===== config.mk =====
export PLATFORM = ihp-sg13g2
export DESIGN_NAME = sent_crc_check
export DESIGN_NICKNAME = d
export VERILOG_FILES = /design/src/rtl/sent_crc_check.sv
export SDC_FILE = /design/constraint.sdc
export NUM_CORES = 1
export LEC_CHECK = 0
export BUFFER_PORTS_ARGS = -buffer_cell sg13g2_buf_2
export CORE_ASPECT_RATIO = 0.9
export CORE_MARGIN = 30
export CORE_UTILIZATION = 51
export CTS_BUF_LIST = sg13g2_buf_2 sg13g2_buf_4 sg13g2_buf_8
export CTS_CLUSTER_SIZE = 8
export DETAILED_ROUTE_END_ITERATION = 12
export PLACE_DENSITY = 0.71
export SLEW_MARGIN = 20
export SYNTH_ARGS = -nofsm -noshare
export SYNTH_HDL_FRONTEND = slang
export SYNTH_SLANG_ARGS = --single-unit

===== constraint.sdc =====
create_clock -name clk -period 1.3 [get_ports clk]
set_input_delay 0.065 -clock clk [delete_from_list [all_inputs] [get_ports clk]]
set_output_delay 0.065 -clock clk [all_outputs]
set_load 0.03 [all_outputs]

===== src/rtl/sent_crc_check.sv =====
// rtl/sent_crc_check.sv - SENT fast-channel CRC4 receive checker, one nibble per clock.
// Optional error counter enabled by SENT_CRC_CHK_ERRCNT_EN.
module sent_crc_check #(
  parameter logic [3:0] CRC_SEED = 4'h5
) (
  input  logic        clk,
  input  logic        rst,
  input  logic        sent_crc_mode,
  input  logic        chk_req,
  input  logic [2:0]  chk_len,
  input  logic [23:0] chk_data,
  input  logic [3:0]  chk_crc,
  output logic        chk_busy,
  output logic        chk_done,
  output logic        chk_ok,
  output logic        chk_err,
  output logic        chk_len_err,
`ifdef SENT_CRC_CHK_ERRCNT_EN
  input  logic        err_cnt_clr,
  output logic [15:0] err_cnt,
`endif
  output logic [3:0]  chk_calc
);

  typedef enum logic [1:0] {
    IDLE = 2'd0,
    CALC = 2'd1,
    AUG  = 2'd2,
    DONE = 2'd3
  } state_t;

  state_t      state;
  state_t      state_next;
  logic        mode_q;
  logic [2:0]  len_q;
  logic [23:0] sreg;
  logic [3:0]  crc_ref;
  logic [3:0]  crc;
  logic [2:0]  cnt;
  logic        len_bad_q;
  logic        len_bad;
  logic        last_nibble;
  logic        match;

  function automatic logic [3:0] crc_tab(input logic [3:0] idx);
    case (idx)
      4'd0:    crc_tab = 4'd0;
      4'd1:    crc_tab = 4'd13;
      4'd2:    crc_tab = 4'd7;
      4'd3:    crc_tab = 4'd10;
      4'd4:    crc_tab = 4'd14;
      4'd5:    crc_tab = 4'd3;
      4'd6:    crc_tab = 4'd9;
      4'd7:    crc_tab = 4'd4;
      4'd8:    crc_tab = 4'd1;
      4'd9:    crc_tab = 4'd12;
      4'd10:   crc_tab = 4'd6;
      4'd11:   crc_tab = 4'd11;
      4'd12:   crc_tab = 4'd15;
      4'd13:   crc_tab = 4'd2;
      4'd14:   crc_tab = 4'd8;
      default: crc_tab = 4'd5;
    endcase
  endfunction

  assign len_bad     = (chk_len == 3'd0) || (chk_len == 3'd7);
  assign last_nibble = (cnt == 3'(len_q - 3'd1));
  assign match       = (crc == crc_ref) && !len_bad_q;
  assign chk_busy    = (state != IDLE);

  always_ff @(posedge clk or posedge rst) begin
    if (rst) state <= IDLE;
    else     state <= state_next;
  end

  always_comb begin
    state_next = state;
    case (state)
      IDLE: begin
        if (chk_req) state_next = len_bad ? DONE : CALC;
      end
      CALC: begin
        if (last_nibble) state_next = mode_q ? AUG : DONE;
      end
      AUG:     state_next = DONE;
      default: state_next = IDLE;
    endcase
  end

  // Working registers; everything is captured on accept so inputs may move afterwards.
  always_ff @(posedge clk or posedge rst) begin
    if (rst) begin
      mode_q    <= 1'b0;
      len_q     <= 3'd0;
      sreg      <= 24'd0;
      crc_ref   <= 4'd0;
      crc       <= 4'd0;
      cnt       <= 3'd0;
      len_bad_q <= 1'b0;
    end else begin
      case (state)
        IDLE: begin
          if (chk_req) begin
            mode_q    <= sent_crc_mode;
            len_q     <= chk_len;
            sreg      <= chk_data;
            crc_ref   <= chk_crc;
            crc       <= CRC_SEED;
            cnt       <= 3'd0;
            len_bad_q <= len_bad;
          end
        end
        CALC: begin
          crc  <= crc_tab(crc) ^ sreg[23:20];
          sreg <= {sreg[19:0], 4'd0};
          cnt  <= cnt + 3'd1;
        end
        AUG: crc <= crc_tab(crc);
        default: ;
      endcase
    end
  end

  // Result registers update on the edge that ends DONE and hold until the next frame.
  always_ff @(posedge clk or posedge rst) begin
    if (rst) begin
      chk_done    <= 1'b0;
      chk_ok      <= 1'b0;
      chk_err     <= 1'b0;
      chk_len_err <= 1'b0;
      chk_calc    <= 4'd0;
    end else begin
      chk_done <= (state == DONE);
      if (state == DONE) begin
        chk_ok      <= match;
        chk_err     <= !match;
        chk_len_err <= len_bad_q;
        chk_calc    <= len_bad_q ? 4'd0 : crc;
      end
    end
  end

`ifdef SENT_CRC_CHK_ERRCNT_EN
  logic [15:0] err_cnt_r;

  always_ff @(posedge clk or posedge rst) begin
    if (rst)                                          err_cnt_r <= 16'd0;
    else if (err_cnt_clr)                             err_cnt_r <= 16'd0;
    else if (chk_done && chk_err && err_cnt_r != 16'hFFFF) err_cnt_r <= err_cnt_r + 16'd1;
  end

  assign err_cnt = err_cnt_r;
`endif

endmodule


==> results.yml, run 1 <==
detailed_routing:
  drt_pass1_iterations: 4
  avgRoutedWirePerCell_um: 25.3
  vias: 1947
  first_iter_violations: 93
  antenna_violating_nets_post_route: 0
  drt-vias-per-instance: 5.90
  post-route-drc-count: 0
  totalWireLength_um: 8340
synthesis:
  syn_avg_cell_area_um2: 17.5
  yosysSeqAreaShare_pct: 55.2
  syn-num-nets: 288
  syn-cell-area_um2: 4440
  ys.flop_type: "sg13g2_dfrbpq_1"
  synth.ff_latch_count: 50
  synth_area_leaders: "sg13g2_dfrbpq_1 (55%), sg13g2_a21oi_1 (9.4%), sg13g2_nor2_1 (4.6%)"
  post_synthesis_cell_type_with_the_largest_combined_area: "sg13g2_dfrbpq_1"
  synthCells: 253
  post_synth_num_cell_types: 25
  synth_largest_type_area_fraction_pct: 55.2
  yosys_warnings: 1
global_routing:
  grt_antenna_before_repair: 0
  largest_net_degree_at_the_start_of_global_routing: 9
  grt_overflow_total: 0
  grt_pass1_wl_um: 12900
  grt_usage_pct: 4.97
  via_count_of_the_first_global_routing_pass: 2016
worst_setup_path:
  worstPathMaxFanout: 8
  worst-endpoint-required_ns: 1.41
  startpoint_type: "flop"
  worst-setup-path-type: "flop to flop"
  critical_path_arrival_ns: 1.26
  endpoint_kind: "flop"
clock_network:
  path_clk_slew_ns: 0.05
  numClockSinks: 50
  cts_buffer_depth: 2
  cts.htree.levels: 3
  cts_tree: "done"
  cts-buffers-inserted: 9
  cts_resized: 0
  clk-insertion-delay-late_ns: 0.23
  cts_root_buffer: "sg13g2_buf_4"
timing:
  finClkSkew_ns: 0.00641
  timing_max_transition_violations_final: 0
  shortest_clock_period_the_worst_path_allows_after_layout_ns: 1.16
  worst_pin_slew_ns: 0.294
  fanout_violations: 0
  max_freq_mhz: 864
  hold_ws_ns: 0.0282
  setup_total_negative_slack_ns: 0
  maxSlewHeadroom_pct: 88.3
  rsz0062_at_grt: "false"
  hold_viol: 0
  min_period_over_period_pct: 89.0
  setup_viol_count_final: 0
pwr:
  power_switching_share_pct: 27.5
  internal_power_uw: 4180
  fin_total_pwr_uw: 5770
  power.switching_uw: 1590
  power-per-cell-area_nw_per_um2: 1130
  clock_power_share_pct: 10.6
  vdd.ir_drop.worst_mv: 6.69
  static_leakage_power_uw: 0.240
  power.share.combinational_pct: 31.0
  seq_power_share_pct: 58.5
place:
  dp_wirelength_um: 6500
  gp_congestion: 0.507
  placement.cell_area_um2: 4920
  port-buffer-count: 43
run_status:
  run_status: "completed"
final_layout:
  design.final.nets: 361
  final_cell_area_um2: 5120
  post_route_cells_drive_above_1_share_pct: 18.2
  multi_input_area_um2: 1770
  fillCellCount: 456
  final_common_cell: "sg13g2_dfrbpq_1"
  count_of_inserted_antenna_diode_cells: 0
  final_cell_mix: "sg13g2_dfrbpq_1 (50), sg13g2_buf_2 (49), sg13g2_a21oi_1 (46), sg13g2_nor2_1 (28), sg13g2_buf_1 (24)"
  area.sequential_um2: 2450
  area_growth_syn_to_layout_pct: 15.3
min_path:
  hp_class: "input pin to flop"
floorplanning:
  std_cell_rows: 23
  floorplan.die.height_um: 148
  tapcell.inserted: 0
  die-area_um2: 23500
  start_util_pct: 52.1
  die_x_um: 158
  core-area_um2: 8510
  ios: 44
flow_run:
  drv_cap: 0
-- power by group through the flow --
stage	Clock (uW)	Combinational, uW	Sequential, uW
2_1_floorplan	0	1350	3370
3_3_place_gp	0	1750	3390
4_1_cts	625	1800	3380
5_1_grt	671	1990	3420
3_5_place_dp	0	1770	3410
6_report	609	1790	3370
-- critical path: stages, from the launching register on --
cell and delay (ns):
sg13g2_dfrbpq_1 0.23, sg13g2_buf_1 0.14, sg13g2_nor2_1 0.26, sg13g2_buf_1 0.20, sg13g2_a21oi_1 0.11, sg13g2_a21oi_1 0.09
-- path summary, 6_finish.rpt --
kind / start / to / slack (ns) / cells past startpoint
max: state[1] / sreg[7] / 0.14 / 5
min: sent_crc_mode / mode_q / 0.03 / 2
max reg2reg: state[1] / sreg[7] / 0.14 / 5
min reg2reg: chk_calc[3] / chk_calc[3] / 0.28 / 2
max in group asynchronous: rst / sreg[8] / 0.78 / 4
min in group asynchronous: rst / crc_ref[2] / 0.13 / 2
-- kinds of logic after synthesis --
logic type                Yosys count  share of synthesized area, %
muxes                              10                          4.09
DFF                                50                          55.2
AOI/OAI and AO/OA                  71                          15.4
buffers and inverters              26                          5.03
xor gates and xnor gates           14                          4.58
and+or+nand+nor                    82                          15.7
-- per-layer routing --
metal   vias to the layer above  routed length [um]  track usage, %
Metal5                        -                   0               0
Metal4                        0                 194          0.0971
Metal3                       42                3520            7.87
Metal1                     1047                   -               -
Metal2                      858                4630            12.4
-- cell usage after synthesis (3+ instances only) --
library cell,count
sg13g2_a21o_1,5
sg13g2_a21oi_1,46
sg13g2_a22oi_1,7
sg13g2_and2_1,22
sg13g2_buf_1,5
sg13g2_buf_2,5
sg13g2_dfrbpq_1,50
sg13g2_inv_1,12
sg13g2_mux2_1,10
sg13g2_nand2_1,6
sg13g2_nand2b_1,8
sg13g2_nand3_1,4
sg13g2_nor2_1,28
sg13g2_nor3_1,5
sg13g2_o21ai_1,11
sg13g2_or2_1,4
sg13g2_xnor2_1,11
sg13g2_xor2_1,3
-- per-stage QoR --
stage / std cells / utilization, % / setup slack [ns]
finish: 330 / 60.1 / 0.143
global route: 330 / 60.1 / 0.0296
floorplan: 253 / - / 0.153
global placement: 313 / 57.8 / 0.227
CTS: 328 / 59.7 / 0.146
detailed placement: 313 / 57.8 / 0.178
-- what timing repair did --
action,in CTS,in global routing
hold buffers,0,2
endpoints found under the hold margin,0,2
setup endpoints to repair,0,0
setup buffers,0,0
-- sequential cells by signal (all words and copies together), names as in the netlist, 2 cells and up --
register and flops:
len_q 3, state 2, cnt 3, crc_ref 4
chk_calc 4, crc 4, sreg 24
-- final cells by class --
class | instances | area share [%]
Clock buffer | 9 | 2.55
Sequential cell | 50 | 47.9
Clock inverter | 6 | 0.638
Multi-Input combinational cell | 177 | 34.5
Timing Repair Buffer | 76 | 13.2
Inverter | 12 | 1.28
Note: power is estimated with default switching activity, not from simulation.
==> inputs of run 2 (changes only) <==
BUFFER_PORTS_ARGS = default   (was -buffer_cell sg13g2_buf_2)
CAP_MARGIN = 5   (was default)
DONT_BUFFER_PORTS = 1   (was default)
PLACE_DENSITY = 0.65   (was 0.71)
==> results.yml, run 2 (synthesized netlist as in run 1, its figures left out) <==
timing:
  shortest_clock_period_the_worst_path_allows_after_layout_ns: 1.16
  rsz0062_at_grt: "false"
  setup_viol_count_final: 0
  max_freq_mhz: 866
  fanout_violations: 0
  hold_viol: 0
  finClkSkew_ns: 0.00476
  min_period_over_period_pct: 88.9
  setup_total_negative_slack_ns: 0
  maxSlewHeadroom_pct: 90.0
  timing_max_transition_violations_final: 0
  worst_pin_slew_ns: 0.252
  setup_slack_ns: 0.145
worst_setup_path:
  worst-setup-path-type: "flop to flop"
  regToRegEndpoint: "sreg[16]"
  crit_path_cell_trace: "buf_1 > nor2_1 > nor2_1 > buf_2 > buf_1 > nor2_1 > a21oi_1"
  worst_r2r_path_depth: 7
  critical_path.startpoint: "state[0]"
  total_buffers_and_inverters_traversed_by_the_critical_path: 3
  worstSetupPathDepth: 7
  path_common_cell: "sg13g2_nor2_1"
  critical_path_arrival_ns: 1.27
  worstPathMaxFanout: 8
  endpoint_kind: "flop"
  max_stage_delay_ns: 0.24
  worst-endpoint-required_ns: 1.41
  startpoint_type: "flop"
  ff2ff_setup_slack_ns: 0.14
  worstSetupEndpoint: "sreg[16]"
  r2r-start: "state[0]"
  crit_slowest_cell: "sg13g2_dfrbpq_1"
  cpLargestDelayFamily: "buffers and inverters"
pwr:
  power.switching_uw: 1560
  power.share.combinational_pct: 28.5
  vdd.ir_drop.worst_mv: 6.94
  power_switching_share_pct: 27.4
  seq_power_share_pct: 60.9
  internal_power_uw: 4120
  power-per-cell-area_nw_per_um2: 1140
  clock_power_share_pct: 10.6
  static_leakage_power_uw: 0.248
clock_network:
  clk-insertion-delay-late_ns: 0.23
  cts-hold-fix-buffers: 12
  cts_resized: 0
  path_clk_slew_ns: 0.05
  cts_setup_buffers: 0
  cts_tree: "done"
  cts-buffers-inserted: 9
  cts_root_buffer: "sg13g2_buf_4"
  numClockSinks: 50
  cts.htree.levels: 3
  cts_buffer_depth: 2
floorplanning:
  start_util_pct: 52.1
  ios: 44
  core-area_um2: 8510
  floorplan.die.height_um: 148
  std_cell_rows: 23
  tapcell.inserted: 0
  die-area_um2: 23500
  die_x_um: 158
detailed_routing:
  totalWireLength_um: 7990
  vias: 1856
  avgRoutedWirePerCell_um: 26.1
  drt-vias-per-instance: 6.07
  post-route-drc-count: 0
  antenna_violating_nets_post_route: 0
  first_iter_violations: 118
  drt_pass1_iterations: 4
final_layout:
  count_of_inserted_antenna_diode_cells: 0
  final_common_cell: "sg13g2_dfrbpq_1"
  register_ranked_first_by_flip_flop_count: "sreg"
  post_route_cells_drive_above_1_share_pct: 5.23
  area_growth_syn_to_layout_pct: 12.3
  largest_reg_flops: 24
  design.final.nets: 337
  final_cell_mix: "sg13g2_dfrbpq_1 (50), sg13g2_a21oi_1 (46), sg13g2_buf_1 (29), sg13g2_nor2_1 (28), sg13g2_and2_1 (22)"
global_routing:
  grt_usage_pct: 4.78
  largest_net_degree_at_the_start_of_global_routing: 9
  grt_overflow_total: 0
  grt_antenna_before_repair: 0
  grt_pass1_wl_um: 12300
  via_count_of_the_first_global_routing_pass: 1962
place:
  placement.setup.worst_slack_ns: 0.182
  gp_congestion: 0.505
  dp_wirelength_um: 6180
  port-buffer-count: 0
min_path:
  hp_class: "input pin to flop"
run_status:
  run_status: "completed"
flow_run:
  drv_cap: 0
run 2: cell types whose count changed in the layout (fill, tap and decap cells not counted):
cell	delta
sg13g2_buf_1	+5
sg13g2_dlygate4sd3_1	+15
sg13g2_buf_8	-1
sg13g2_buf_2	-43
run 2: tightest hold or removal path, stage by stage:
cell            delay (ns)
sg13g2_and2_1         0.05
sg13g2_a21oi_1        0.04
sg13g2_a21oi_1        0.05
run 2: area by class of cell:
type	instances	area, um^2
Inverter	12	65.3
Clock buffer	9	131
Sequential cell	50	2450
Fill cell	453	3530
Clock inverter	6	32.7
Multi-Input combinational cell	177	1770
Timing Repair Buffer	52	543
run 2: worst min path at each step:
stage,startpoint,endpoint,slack [ns],cells after the start
detailed placement,sent_crc_mode,mode_q,0.20,1
global route,chk_data[9],sreg[9],0.004,3
CTS,chk_data[5],sreg[5],0.0008,3
global placement,chk_data[1],sreg[1],0.19,2
finish,chk_data[16],sreg[16],0.02,3
floorplan,chk_data[0],sreg[0],0.19,2
run 2: power by group through the flow:
| stage | combinational [uW] | sequential (uW) | clock, uW |
|---|---|---|---|
| floorplan | 1350 | 3370 | 0 |
| global placement | 1560 | 3490 | 0 |
| detailed placement | 1570 | 3510 | 0 |
| CTS | 1610 | 3480 | 631 |
| global route | 1800 | 3520 | 677 |
| finish | 1620 | 3460 | 602 |
run 2: metrics by stage:
step | hold slack [ns] | instance area, um^2 | power, uW | instances | utilization, %
floorplan | 0.190 | 4440 | 4710 | 253 | -
global placement | 0.191 | 4550 | 5060 | 274 | 53.4
detailed placement | 0.196 | 4550 | 5080 | 274 | 53.4
CTS | 0.000779 | 4900 | 5720 | 301 | 57.6
global route | 0.00351 | 4990 | 6010 | 306 | 58.6
finish | 0.0162 | 4990 | 5680 | 306 | 58.6
run 2: layer usage:
metal / GRT usage [%] / up-vias / wire length (um) / share of wire, %
Metal5: 0 / - / 0 / 0
Metal4: 0 / 0 / 91 / 1.1
Metal3: 7.75 / 23 / 3600 / 45
Metal2: 11.8 / 838 / 4290 / 54
Metal1: - / 995 / - / -
==> inputs of run 3 (changes only) <==
SKIP_LAST_GASP = 1   (was default)
clock period = 1.1 ns   (was 1.3 ns; I/O delays follow)
==> results.yml, run 3 (synthesized netlist as in run 1, its figures left out) <==
run_status:
  run_status: "completed"
pwr:
  internal_power_uw: 4890
  static_leakage_power_uw: 0.247
  clock_power_share_pct: 10.8
  power.share.combinational_pct: 28.4
  power_switching_share_pct: 27.6
  seq_power_share_pct: 60.8
  power-per-cell-area_nw_per_um2: 1350
  power.switching_uw: 1870
  vdd.ir_drop.worst_mv: 11.3
  fin_total_pwr_uw: 6760
clock_network:
  path_clk_slew_ns: 0.05
  cts_tree: "done"
  cts.htree.levels: 3
  cts_buffer_depth: 2
  cts_root_buffer: "sg13g2_buf_4"
  cts-buffers-inserted: 9
  numClockSinks: 50
  clk-insertion-delay-late_ns: 0.23
timing:
  hold_ws_ns: 0.00751
  setup_viol_count_final: 0
  setup_total_negative_slack_ns: 0
  rsz0062_at_grt: "false"
  hold_viol: 0
  timing_max_transition_violations_final: 0
  finClkSkew_ns: 0.00289
  max_freq_mhz: 989
  setup_slack_ns: 0.0891
  fanout_violations: 0
  min_period_over_period_pct: 91.9
  shortest_clock_period_the_worst_path_allows_after_layout_ns: 1.01
  worst_pin_slew_ns: 0.226
  maxSlewHeadroom_pct: 91.0
global_routing:
  grt_antenna_before_repair: 0
  largest_net_degree_at_the_start_of_global_routing: 9
  grt_overflow_total: 0
  grt_pass1_wl_um: 12800
  via_count_of_the_first_global_routing_pass: 2027
  grt_usage_pct: 4.93
worst_setup_path:
  crit_slowest_cell: "sg13g2_dfrbpq_1"
  regToRegEndpoint: "crc[2]"
  startpoint_type: "flop"
  crit_path_cell_trace: "xnor2_1 > xor2_1 > nor2_1 > xnor2_1 > a221oi_1"
  endpoint_kind: "flop"
  worst-setup-path-type: "flop to flop"
  critical_path_arrival_ns: 1.11
  worst_r2r_path_depth: 5
  r2r-start: "crc[0]"
  worst-endpoint-required_ns: 1.20
  max_stage_delay_ns: 0.25
  path_common_cell: "sg13g2_xnor2_1"
  ff2ff_setup_slack_ns: 0.09
  worstPathMaxFanout: 5
place:
  placement.cell_area_um2: 4560
  gp_congestion: 0.506
  placement.setup.worst_slack_ns: 0.0772
  port-buffer-count: 0
  dp_wirelength_um: 6380
floorplanning:
  core-area_um2: 8510
  die-area_um2: 23500
  std_cell_rows: 23
  die_x_um: 158
  floorplan.die.height_um: 148
  tapcell.inserted: 0
  start_util_pct: 52.1
  ios: 44
final_layout:
  area_growth_syn_to_layout_pct: 13.1
  fillCellCount: 452
  register_ranked_first_by_flip_flop_count: "sreg"
  area.sequential_um2: 2450
  post_route_cells_drive_above_1_share_pct: 6.86
  final_cell_mix: "sg13g2_dfrbpq_1 (50), sg13g2_a21oi_1 (46), sg13g2_nor2_1 (27), sg13g2_buf_1 (25), sg13g2_and2_1 (22)"
  design.final.nets: 337
  final_cell_area_um2: 5020
  multi_input_area_um2: 1770
  largest_reg_flops: 24
  count_of_inserted_antenna_diode_cells: 0
  final_common_cell: "sg13g2_dfrbpq_1"
min_path:
  min_delay_path_depth: 3
  min_delay_worst_endpoint: "sreg[8]"
  hp-start: "chk_data[8]"
  hp_class: "input pin to flop"
flow_run:
  drv_cap: 0
detailed_routing:
  avgRoutedWirePerCell_um: 26.5
  drt_pass1_iterations: 4
  first_iter_violations: 88
  totalWireLength_um: 8110
  dr_wl_metal3_um: 3690
  post-route-drc-count: 0
  drt-vias-per-instance: 6.04
  vias: 1847
  metal4_wirelength_um: 39
  wl_metal2_um: 4380
  antenna_violating_nets_post_route: 0
==> run 3: through the flow <==
stage	utilization [%]	cells
finish	59.0	306
global route	59.0	306
CTS	58.7	305
detailed placement	53.5	273
global placement	53.5	273
floorplan	-	253
==> run 3: how the worst max path moves through the flow <==
stage / slack, ns / to / startpoint / cells after the start
finish: 0.09 / crc[2] / crc[0] / 5
global route: 0.01 / crc[2] / crc[0] / 5
CTS: 0.06 / chk_calc[0] / state[0] / 5
detailed placement: 0.08 / chk_calc[0] / state[0] / 5
global placement: 0.10 / crc[2] / crc[0] / 5
floorplan: 0.19 / crc[2] / crc[0] / 5
==> run 3: repair_timing <==
action                                  CTS  global route
setup buffers                             0             0
endpoints found under the setup margin    0            10
hold buffers                             17             1
gates resized for setup                   0             3
endpoints found under the hold margin    17             4
==> run 3: metal layers <==
metal	part of all wire (%)	track usage, %
Metal5	0	0
Metal4	0.48	0
Metal3	45	8.05
Metal2	54	12.1
==> run 3: cell type report <==
class | instances | area share [%]
Timing Repair Buffer | 52 | 11.4
Multi-Input combinational cell | 177 | 35.2
Clock buffer | 9 | 2.60
Inverter | 12 | 1.34
Clock inverter | 6 | 0.651
Sequential cell | 50 | 48.8
==> run 3: power groups by stage <==
stage	logic [uW]	clock network (uW)	registers, uW
2_1_floorplan	1590	0	3980
3_5_place_dp	1870	0	4160
6_report	1920	729	4110
3_3_place_gp	1830	0	4150
4_1_cts	1910	742	4130
5_1_grt	2160	798	4190
==> run 3: worst max-delay path, delay by kind of cell, from the launching register on <==
kind                      cells  cell delay, ns
and+or+nand+nor               1            0.05
DFF                           1            0.25
AOI/OAI and AO/OA             1            0.11
xor gates and xnor gates      3            0.45
